**src/rtl/pe_result_drain.sv**
```systemverilog
// Result drain for the last PE of the systolic MAC chain: buffers whole result
// vectors in a small FIFO and replays them as a lane-by-lane valid/ready stream.
module pe_result_drain #(
    parameter int REG_WIDTH = 16,
    parameter int VECTOR    = 6,
    parameter int DEPTH     = 4
) (
    input  logic                 clk,
    input  logic                 rst,
    input  logic [REG_WIDTH-1:0] c_in [VECTOR-1:0],
    input  logic                 in_valid,
    output logic                 in_ready,
    output logic [REG_WIDTH-1:0] out_data,
    output logic [((VECTOR > 1) ? $clog2(VECTOR) : 1)-1:0] out_lane,
    output logic                 out_last,
    output logic [7:0]           out_vec_id,
    output logic                 out_valid,
    input  logic                 out_ready
);

    localparam int LANE_W = (VECTOR > 1) ? $clog2(VECTOR) : 1;
    localparam int PTR_W  = $clog2(DEPTH);
    localparam int CNT_W  = PTR_W + 1;
    localparam logic [LANE_W-1:0] LAST_LANE = LANE_W'(VECTOR - 1);

    typedef enum logic {
        IDLE,
        SEND
    } state_t;

    state_t state, state_next;

    logic [REG_WIDTH-1:0] mem      [DEPTH-1:0][VECTOR-1:0];
    logic [REG_WIDTH-1:0] lane_reg [VECTOR-1:0];
    logic [PTR_W-1:0]     wr_ptr, rd_ptr;
    logic [CNT_W-1:0]     count;

    logic wr_en;
    logic beat;
    logic pop;
    logic lane_inc;
    logic vec_done;

    // in_ready depends only on the registered count, never on out_ready.
    assign in_ready  = (count < CNT_W'(DEPTH));
    assign wr_en     = in_valid && in_ready;
    assign out_valid = (state == SEND);
    assign beat      = out_valid && out_ready;
    assign out_data  = lane_reg[out_lane];
    assign out_last  = out_valid && (out_lane == LAST_LANE);

    always_ff @(posedge clk or posedge rst) begin
        // NOTE: sequential state uses non-blocking (<=) so every register samples pre-edge values.
        if (rst) begin
            state <= IDLE;
        end else begin
            state <= state_next;
        end
    end

    always_comb begin
        // NOTE: every output of this block gets a default first, so no path can infer a latch.
        state_next = state;
        pop        = 1'b0;
        lane_inc   = 1'b0;
        vec_done   = 1'b0;
        case (state)
            IDLE: begin
                if (count != '0) begin
                    pop        = 1'b1;
                    state_next = SEND;
                end
            end
            SEND: begin
                if (beat) begin
                    if (out_lane != LAST_LANE) begin
                        lane_inc = 1'b1;
                    end else begin
                        vec_done = 1'b1;
                        // Back-to-back vectors: reload the lane register on the last beat.
                        if (count != '0) begin
                            pop = 1'b1;
                        end else begin
                            state_next = IDLE;
                        end
                    end
                end
            end
            default: state_next = IDLE;
        endcase
    end

    always_ff @(posedge clk or posedge rst) begin
        if (rst) begin
            wr_ptr <= '0;
            rd_ptr <= '0;
            count  <= '0;
        end else begin
            if (wr_en) begin
                wr_ptr <= wr_ptr + PTR_W'(1);
            end
            if (pop) begin
                rd_ptr <= rd_ptr + PTR_W'(1);
            end
            case ({wr_en, pop})
                2'b10:   count <= count + CNT_W'(1);
                2'b01:   count <= count - CNT_W'(1);
                default: count <= count;
            endcase
        end
    end

    // NOTE: the FIFO storage is deliberately not reset; pointers and count alone define validity.
    always_ff @(posedge clk) begin
        if (wr_en) begin
            for (int l = 0; l < VECTOR; l++) begin
                mem[wr_ptr][l] <= c_in[l];
            end
        end
    end

    always_ff @(posedge clk or posedge rst) begin
        if (rst) begin
            for (int l = 0; l < VECTOR; l++) begin
                lane_reg[l] <= '0;
            end
            out_lane   <= '0;
            out_vec_id <= '0;
        end else begin
            if (pop) begin
                for (int l = 0; l < VECTOR; l++) begin
                    lane_reg[l] <= mem[rd_ptr][l];
                end
                out_lane <= '0;
            end else if (lane_inc) begin
                out_lane <= out_lane + LANE_W'(1);
            end else if (vec_done) begin
                out_lane <= '0;
            end
            if (vec_done) begin
                out_vec_id <= out_vec_id + 8'd1;
            end
        end
    end

endmodule
```
**config.mk**
```make
export PLATFORM = ihp-sg13g2
export DESIGN_NAME = pe_result_drain
export DESIGN_NICKNAME = d
export VERILOG_FILES = /design/src/rtl/pe_result_drain.sv
export SDC_FILE = /design/constraint.sdc
export NUM_CORES = 1
export LEC_CHECK = 0
export BUFFER_PORTS_ARGS = -buffer_cell sg13g2_buf_4
export CORE_AREA = 22 22 390 393
export CTS_BUF_LIST = sg13g2_buf_4
export CTS_CLUSTER_DIAMETER = 60
export DETAILED_ROUTE_END_ITERATION = 8
export DIE_AREA = 0 0 412 415
export GPL_TIMING_DRIVEN = 0
export HOLD_SLACK_MARGIN = 0.1
export PLACE_DENSITY_LB_ADDON = 0.12
export RECOVER_POWER = 100
export SKIP_LAST_GASP = 1
export SLEW_MARGIN = 20
export SYNTH_ARGS = -nofsm -noshare
export SYNTH_HDL_FRONTEND = slang
export SYNTH_SLANG_ARGS = --single-unit
```
**constraint.sdc**
```tcl
create_clock -name clk -period 4.81 [get_ports clk]
set_input_delay 0.962 -clock clk [delete_from_list [all_inputs] [get_ports clk]]
set_output_delay 0.962 -clock clk [all_outputs]
set_load 0.02 [all_outputs]
```
==> qor.yml, run 1 <==
yosys:
  synth_top_flop_cell: "dfrbpq_1"
  synthCells: 1325
  yosys-top-cells-area: "dfrbpq_1 (61%), mux2_1 (22%), mux4_1 (11%), buf_8 (1.8%), buf_4 (0.83%)"
  synth.top_cell.area_share: 0.6071
  synth.yosys.seq_area_share: 0.6071
  syn_area_mm2: 0.04026
  synth_common_cells: "dfrbpq_1 (499), mux2_1 (481), mux4_1 (112)"
  synth_seq_cells: 499
  syn_avg_cell_area_um2: 30.39
  synth_cell_types: 33
  yosysMostFrequentCell: "dfrbpq_1"
  synth_area_leader_cell: "dfrbpq_1"
  yosys_warnings: 1
min_path:
  holdCritStartpoint: "out_vec_id[7]$_DFFE_PP0P_"
  min_path_type: "flip-flop to flip-flop"
  hold_path_end: "out_vec_id[7]$_DFFE_PP0P_"
  hold_path_depth: 1
clocking:
  cts_num_sinks: 499
  numCtsBuffers: 101
  post-cts-setup-buffer-count: 0
  cts_resized: 0
  ctsHtreeMaxLevel: 4
  cts_tree: "built"
  cts_hold_buffers: 0
  cts.clk_slew.worst_paths_ns: 0.06
  root_buffer: "buf_4"
  clock_path_buffers: 3
  insertion_delay_ns: 0.55
critical_path:
  crit_required_ns: 3.85
  cp_top_family: "buffers and inverters"
  worstPathArrival_ns: 2.47
  path_max_fanout: 8
  ff2ff_path_depth: 11
  critPathMaxStageDelay_ns: 0.33
  crit_cells: 8
  path_class: "flip-flop to output pin"
  crit_buf_inv: 6
  path_cells: "buf_1 -> buf_1 -> buf_1 -> buf_1 -> buf_1 -> a21oi_1 -> o21ai_1 -> buf_1"
  startpoint: "out_lane[0]$_DFFE_PP0P_"
  worst_setup_path_end_kind: "output pin"
  r2r-end: "lane_reg[77]$_DFFE_PP0P_"
  reg2reg_from: "out_lane[0]$_DFFE_PP0P_"
  rrSetupSlack_ns: 1.77
  crit_path_top_delay_cell: "buf_1"
  path_common_cell: "buf_1"
  startpoint_type: "flip-flop"
floorplanning:
  initial_utilization: 0.2987
  ios: 130
  taps: 0
  die_x_um: 412
  fp.dieH_um: 415
  die-area_mm2: 0.1710
  placementRows: 97
  core_mm2: 0.1348
power_and_ir_drop:
  pwr-share-comb: 0.227
  p_leak_nw: 5752
  cellPowerDensity_mw_per_mm2: 264.2
  swShare: 0.2168
  switchingPower_mw: 2.681
  finalPower_mw: 12.37
  p_clk_frac: 0.170
  ir_drop_mv: 2.995
  intPower_mw: 9.679
  seqPwrFrac: 0.603
timing:
  period_needed_ns: 3.433
  drv_slew: 0
  worst_slew_pin_slew_ns: 0.5299
  min_period_over_period: 0.7138
  rsz0062_at_grt: "false"
  fin_tns_setup_ns: 0
  fin_skew_ns: 0.04133
  setup_violations: 0
  hold_viol: 0
  drv_fanout: 1
  fmax_mhz: 291.3
  max_slew_margin: 0.7887
routing:
  routedWlPerCell_um: 40.32
  dr_total_vias: 12322
  wl_um: 84910
  drt_iter0_markers: 411
  drc: 0
  ant_nets: 0
  vias_per_cell: 5.851
  dr.pass1.iters: 4
cells_and_area:
  num_antenna_cells: 0
  fin_util: 0.3471
  stdcell_area_mm2: 0.04680
  finalNonFillerCells: 2106
  area_growth_pct: 16.23
  largest_reg_flops: 384
  layout.nets: 2139
  drive_gt1_frac: 0.1220
placed_design:
  dp_cells: 1936
  dp_hpwl_um: 65040
  place.gp.congestion: 0.5047
  io_buffers: 129
  placed_cell_area_mm2: 0.04563
status:
  violations: "fanout limit"
  status: "finished, violations left"
flow_run:
  max_cap_viol_count: 0
global_routing:
  grt_pass1_wl_um: 121100
  gr-total-overflow: 0
  antenna_found_initial: 1
  grt_pass1_vias: 14109
  grt_start_max_net_pins: 17
  grt_use_total: 0.06508
==> worst max path at each step <==
stage | to | slack [ns]
floorplan | count[0]$_DFFE_PP0P_ | 1.67
global placement | lane_reg[28]$_DFFE_PP0P_ | 0.56
detailed placement | mem[3][84]$_DFFE_PP_ | 1.80
global route | out_data[15] | 1.13
CTS | out_data[15] | 1.47
finish | out_data[15] | 1.38
==> cell families (layout without fill, tap and decap cells) <==
family / Yosys count / in the layout / synth area share
mux: 593 / 593 / 0.3227
flops: 499 / 499 / 0.6071
buf+inv: 107 / 505 / 0.03911
simple gates: 67 / 67 / 0.01555
compound gates: 44 / 44 / 0.01023
xor+xnor: 14 / 14 / 0.005047
other cells: 1 / 384 / 0.0001803
==> power by group through the flow <==
stage | Sequential, mW | Combinational, mW | Clock (mW)
finish | 7.45 | 2.81 | 2.11
global route | 7.53 | 3.03 | 2.32
CTS | 7.47 | 2.97 | 2.15
detailed placement | 7.56 | 2.95 | 0
global placement | 7.55 | 2.89 | 0
floorplan | 7.35 | 2.13 | 0
==> cell type report <==
cell class	instances	area (um^2)
Inverter	7	38.10
Tie cell	384	2787
Multi-Input combinational cell	718	14220
Clock buffer	113	1640
Clock inverter	57	506.2
Timing Repair Buffer	228	2366
Fill cell	8292	88010
Sequential cell	499	24450
Buffer	100	798.3
==> layout by cell type (no fill, tap or decap) <==
cell type,n
inv_1,26
and2_1,3
mux4_1,112
buf_8,3
nand2_1,10
inv_4,23
buf_1,221
nor2b_1,19
tiehi,384
xnor2_1,10
a21oi_1,21
dlygate4sd3_1,1
a21o_1,2
nor2_1,3
nor4_1,1
nand2b_1,18
buf_4,211
mux2_1,481
nand2b_2,1
and4_1,1
a221oi_1,1
dfrbpq_1,499
inv_8,4
nand4_1,2
inv_2,11
buf_2,4
nand3b_1,1
o21ai_1,20
dlygate4sd2_1,1
xor2_1,4
nand3_1,2
nor3_1,5
and3_1,1
==> metal layers <==
layer / up-vias / global-route usage / wire length (um)
Metal4: 4 / 0 / 685
Metal2: 5688 / 0.1536 / 44540
Metal3: 63 / 0.1107 / 39620
Metal1: 6567 / - / -
Metal5: - / 0 / 64
==> through the flow <==
| step | hold WS, ns | worst slack (ns) |
|---|---|---|
| floorplan | 0.2967 | 1.668 |
| global placement | 0.2731 | 0.5613 |
| detailed placement | 0.2774 | 1.802 |
| CTS | 0.2871 | 1.474 |
| global route | 0.2959 | 1.133 |
| finish | 0.2760 | 1.377 |
Power figures use the tool's default switching activity.
==> run 2: changes to the inputs <==
- clock period: 4.81 -> 2.9 ns (I/O delays scaled with it)
==> run 2 against run 1 <==
Effect of this change: register-to-register slack lost 1.3 ns; worst setup slack got worse by 1.1 ns; largest power group unchanged; die area unchanged; global-route usage about the same; total power is 66% higher; the run still ends with fanout limit unresolved; count of clock-buffer cells in the layout did not move; cell count is the same; largest cell class unchanged; sequential share of layout area about the same; critical path depth down 1; critical path type unchanged; clock skew down 0.0039 ns; sequential power grew 66%; critical endpoint is now out_data[10]; hold slack worse by 0.038 ns.
==> qor.yml, run 2 (synthesized netlist as in run 1, its figures left out) <==
timing:
  drv_slew: 0
  fin_skew_ns: 0.03748
  worst_slew_pin_slew_ns: 0.5338
  min_period_over_period: 0.9079
  setup_violations: 0
  period_needed_ns: 2.633
  drv_fanout: 1
  hold_viol: 0
  rsz0062_at_grt: "false"
  max_slew_margin: 0.7871
  fmax_mhz: 379.8
routing:
  drc: 0
  dr.pass1.iters: 4
  wl_um: 84910
  wl_metal3_um: 39610
  drt-metal2-wl_um: 44820
  dr_total_vias: 12302
  metal4_length_um: 455
  ant_nets: 0
  routedWlPerCell_um: 40.32
  vias_per_cell: 5.841
  drt_iter0_markers: 376
  top_layer_used: "Metal5"
clocking:
  ctsHtreeMaxLevel: 4
  post-cts-setup-buffer-count: 0
  cts_hold_buffers: 0
  cts_tree: "built"
  cts_num_sinks: 499
  cts.clk_slew.worst_paths_ns: 0.06
  clock_path_buffers: 3
  root_buffer: "buf_4"
  insertion_delay_ns: 0.54
  numCtsBuffers: 101
cells_and_area:
  mostFrequentLayoutCells: "dfrbpq_1 (499), mux2_1 (481), tiehi (384), buf_4 (217), buf_1 (213)"
  drive_gt1_frac: 0.1268
  fin_util: 0.3474
  area_growth_pct: 16.32
  seq_area_mm2: 0.02445
  final_common_cell: "dfrbpq_1"
  multi_input_area_mm2: 0.01422
  layout.nets: 2139
  largest_reg_flops: 384
  num_antenna_cells: 0
  nFillCells: 8286
floorplanning:
  ios: 130
  fp.dieH_um: 415
  die_x_um: 412
  taps: 0
  initial_utilization: 0.2987
  placementRows: 97
  die-area_mm2: 0.1710
  core_mm2: 0.1348
min_path:
  hold_path_depth: 2
  hold_path_end: "mem[3][95]$_DFFE_PP_"
  holdCritStartpoint: "c_in[95]"
  min_path_type: "input pin to flip-flop"
critical_path:
  worst_setup_path_end_kind: "output pin"
  path_cells: "buf_4 -> buf_1 -> buf_2 -> mux4_1 -> nand2b_1 -> o21ai_1 -> buf_1"
  critPathMaxStageDelay_ns: 0.35
  crit_required_ns: 2.32
  startpoint_type: "flip-flop"
  path_common_cell: "buf_1"
  path_max_fanout: 8
  crit_path_top_delay_cell: "mux4_1"
  rrSetupSlack_ns: 0.44
  startpoint: "out_lane[0]$_DFFE_PP0P_"
  ff2ff_path_depth: 7
  crit_buf_inv: 4
  r2r-end: "lane_reg[66]$_DFFE_PP0P_"
  cp_top_family: "buffers and inverters"
  worstPathArrival_ns: 2.05
  path_class: "flip-flop to output pin"
  reg2reg_from: "rd_ptr[0]$_DFFE_PP0P_"
global_routing:
  gr-total-overflow: 0
  grt_pass1_vias: 14109
  antenna_found_initial: 1
  grt_pass1_wl_um: 121000
  grt_start_max_net_pins: 17
  grt_use_total: 0.06507
status:
  status: "finished, violations left"
  violations: "fanout limit"
power_and_ir_drop:
  p_leak_nw: 5752
  finalPower_mw: 20.50
  ir_drop_mv: 4.979
  cellPowerDensity_mw_per_mm2: 437.7
flow_run:
  max_cap_viol_count: 0
placed_design:
  io_buffers: 129
  dp_hpwl_um: 65040
  place.gp.congestion: 0.5047
run 2: cell types whose count changed in the layout (fill, tap and decap cells not counted):
cell / delta
buf_4: +6
dlygate4sd2_1: -1
buf_1: -8
buf_2: +4
dlygate4sd3_1: -1
run 2: worst max-delay path by stage:
stage,cells past startpoint,slack (ns),end
after detailed placement,11,0.27,mem[3][84]$_DFFE_PP_
after CTS,9,0.03,out_data[11]
after floorplan,1,0.14,count[0]$_DFFE_PP0P_
final,7,0.27,out_data[10]
after global routing,8,0.07,out_data[15]
after global placement,2,-0.97,lane_reg[28]$_DFFE_PP0P_
run 2: area by class of cell:
type	count	area share
flip-flops and latches	499	0.5220
clock inverters	57	0.01081
multi-input cells	718	0.3036
tie cells	384	0.05951
plain buffers	100	0.01701
clock buffers	113	0.03502
inverters	7	0.0008136
repair buffers	228	0.05129
run 2: routing by layer:
| metal | GRT usage | vias to the layer above |
|---|---|---|
| Metal1 | - | 6567 |
| Metal2 | 0.1536 | 5681 |
| Metal3 | 0.1107 | 52 |
| Metal4 | 0 | 2 |
| Metal5 | 0 | - |
run 2: through the flow:
stage               hold slack, ns  worst slack (ns)  std cells  setup TNS, ns  area (um^2)
floorplan                   0.2967            0.1401       1708              0        43040
global placement            0.2731           -0.9667       1837        -106.60        44920
detailed placement          0.2774            0.2744       1936              0        45630
CTS                         0.1653           0.02886       2106              0        47780
global route                0.1129           0.06577       2106              0        46830
finish                      0.2375            0.2671       2106              0        46830
run 2: report_power, final:
part           switching (mW)  internal, mW  total (mW)
clock network            1.91          1.57        3.49
logic                    1.85          2.80        4.65
registers               0.687          11.7        12.4
total                    4.44          16.0        20.5
run 2: repair_timing:
item,in CTS,in global routing
resized for setup,1,5
setup endpoints to repair,1,12
pin swaps,0,1
==> run 3: changes to the inputs <==
- PLACE_DENSITY: unset -> 0.47
- PLACE_DENSITY_LB_ADDON: 0.12 -> unset
==> run 3 against run 2 <==
Effect of this change: the run still ends with fanout limit unresolved; final area up 1.2%; cell count shrank 1.3%; sequential power is essentially flat; maximum frequency is 3.5% lower; via count down 2.0%; sequential cell count is the same; largest cell class unchanged.
==> qor.yml, run 3 (synthesized netlist as in run 1, its figures left out) <==
routing:
  dr_total_vias: 12062
  routedWlPerCell_um: 40.67
  drc: 0
  ant_nets: 0
  dr.pass1.iters: 4
  drt_iter0_markers: 519
  wl_um: 84550
  vias_per_cell: 5.802
min_path:
  min_path_type: "input pin to flip-flop"
power_and_ir_drop:
  p_leak_nw: 5747
  intPower_mw: 15.95
  cellPowerDensity_mw_per_mm2: 427.3
  finalPower_mw: 20.25
  p_clk_frac: 0.152
  ir_drop_mv: 4.324
  switchingPower_mw: 4.301
  swShare: 0.2124
  pwr-share-comb: 0.238
  seqPwrFrac: 0.610
placed_design:
  place_ws_ns: 0.2936
  placed_cell_area_mm2: 0.04564
  io_buffers: 129
  dp_hpwl_um: 65350
  dp_cells: 1937
  place.gp.congestion: 0.5093
floorplanning:
  die_x_um: 412
  core_mm2: 0.1348
  placementRows: 97
  ios: 130
  taps: 0
  die-area_mm2: 0.1710
  initial_utilization: 0.2987
  fp.dieH_um: 415
cells_and_area:
  multi_input_area_mm2: 0.01423
  mostFrequentLayoutCells: "dfrbpq_1 (499), mux2_1 (481), tiehi (384), buf_4 (249), buf_1 (129)"
  drive_gt1_frac: 0.1573
  final_common_cell: "dfrbpq_1"
  seq_area_mm2: 0.02445
  nFillCells: 8242
  finalNonFillerCells: 2079
  area_growth_pct: 17.72
  largest_reg_flops: 384
  layout.nets: 2132
  num_antenna_cells: 0
  fin_util: 0.3516
  stdcell_area_mm2: 0.04740
global_routing:
  grt_use_total: 0.06468
  grt_start_max_net_pins: 17
  antenna_found_initial: 1
  grt_pass1_vias: 13941
  grt_pass1_wl_um: 120300
  gr-total-overflow: 0
status:
  violations: "fanout limit"
  status: "finished, violations left"
critical_path:
  worstPathArrival_ns: 2.15
  crit_buf_inv: 6
  cp_top_family: "buffers and inverters"
  path_class: "flip-flop to output pin"
  crit_required_ns: 2.32
  crit_path_top_delay_cell: "dfrbpq_1"
  path_cells: "buf_4 -> buf_2 -> buf_1 -> buf_1 -> buf_2 -> mux4_1 -> nand2b_1 -> o21ai_1 -> buf_4"
  startpoint_type: "flip-flop"
  worst_setup_path_end_kind: "output pin"
  path_max_fanout: 8
  critPathMaxStageDelay_ns: 0.24
timing:
  setup_violations: 0
  max_slew_margin: 0.7937
  hold_viol: 0
  fin_ws_ns: 0.1717
  worst_slew_pin_slew_ns: 0.5173
  fin_tns_setup_ns: 0
  period_needed_ns: 2.728
  drv_fanout: 1
  fin_skew_ns: 0.04061
  whs_ns: 0.2320
  fmax_mhz: 366.5
  min_period_over_period: 0.9408
  drv_slew: 0
  rsz0062_at_grt: "true"
clocking:
  numCtsBuffers: 93
  insertion_delay_ns: 0.54
  cts.clk_slew.worst_paths_ns: 0.06
  cts_hold_buffers: 0
  cts_tree: "built"
  clock_path_buffers: 3
  root_buffer: "buf_4"
  post-cts-setup-buffer-count: 0
  ctsHtreeMaxLevel: 4
  cts_num_sinks: 499
flow_run:
  max_cap_viol_count: 0
==> run 3: cell types whose count changed in the layout (fill, tap and decap cells not counted), moves of 3 or more <==
cell	change
buf_1	-84
buf_16	+3
buf_2	+6
buf_4	+32
buf_8	+28
inv_4	-7
inv_8	-4
==> run 3: power by group through the flow <==
stage / clock (mW) / sequential [mW] / combinational (mW)
after floorplan: 0 / 12.2 / 3.53
after global placement: 0 / 12.5 / 4.78
after detailed placement: 0 / 12.5 / 4.88
after CTS: 3.15 / 12.4 / 4.91
after global routing: 3.43 / 12.5 / 5.18
final: 3.08 / 12.3 / 4.82
==> run 3: worst paths after layout <==
| kind | startpoint | endpoint | slack [ns] | depth (start not counted) |
|---|---|---|---|---|
| min in group asynchronous | rst | wr_ptr[1]$_DFFE_PP0P_ | 0.62 | 4 |
| max in group asynchronous | rst | lane_reg[67]$_DFFE_PP0P_ | 1.33 | 7 |
| hold / removal | c_in[54] | mem[2][54]$_DFFE_PP_ | 0.23 | 2 |
| hold reg to reg | out_vec_id[7]$_DFFE_PP0P_ | out_vec_id[7]$_DFFE_PP0P_ | 0.29 | 1 |
| setup / recovery | out_lane[1]$_DFFE_PP0P_ | out_data[7] | 0.17 | 9 |
| setup reg to reg | out_lane[0]$_DFFE_PP0P_ | lane_reg[67]$_DFFE_PP0P_ | 0.63 | 11 |
==> run 3: timing repair <==
action / in CTS / in global routing
resized for setup: 1 / 4
endpoints found under the setup margin: 1 / 11
pin swaps: 0 / 1
==> run 3: metal layers <==
metal   vias to the layer above  wire length (um)  GRT usage
Metal4                        2              1101   0.001133
Metal3                       88             39250     0.1087
Metal2                     5462             44190     0.1532
Metal5                        -                 6          0
Metal1                     6510                 -          -
==> run 3: layout make-up <==
type	instances	area share
Multi-Input combinational cell	718	0.3003
Timing Repair Buffer	229	0.05493
Buffer	100	0.03235
Inverter	7	0.0008422
Tie cell	384	0.05880
Clock buffer	97	0.02971
Clock inverter	45	0.007350
Sequential cell	499	0.5158
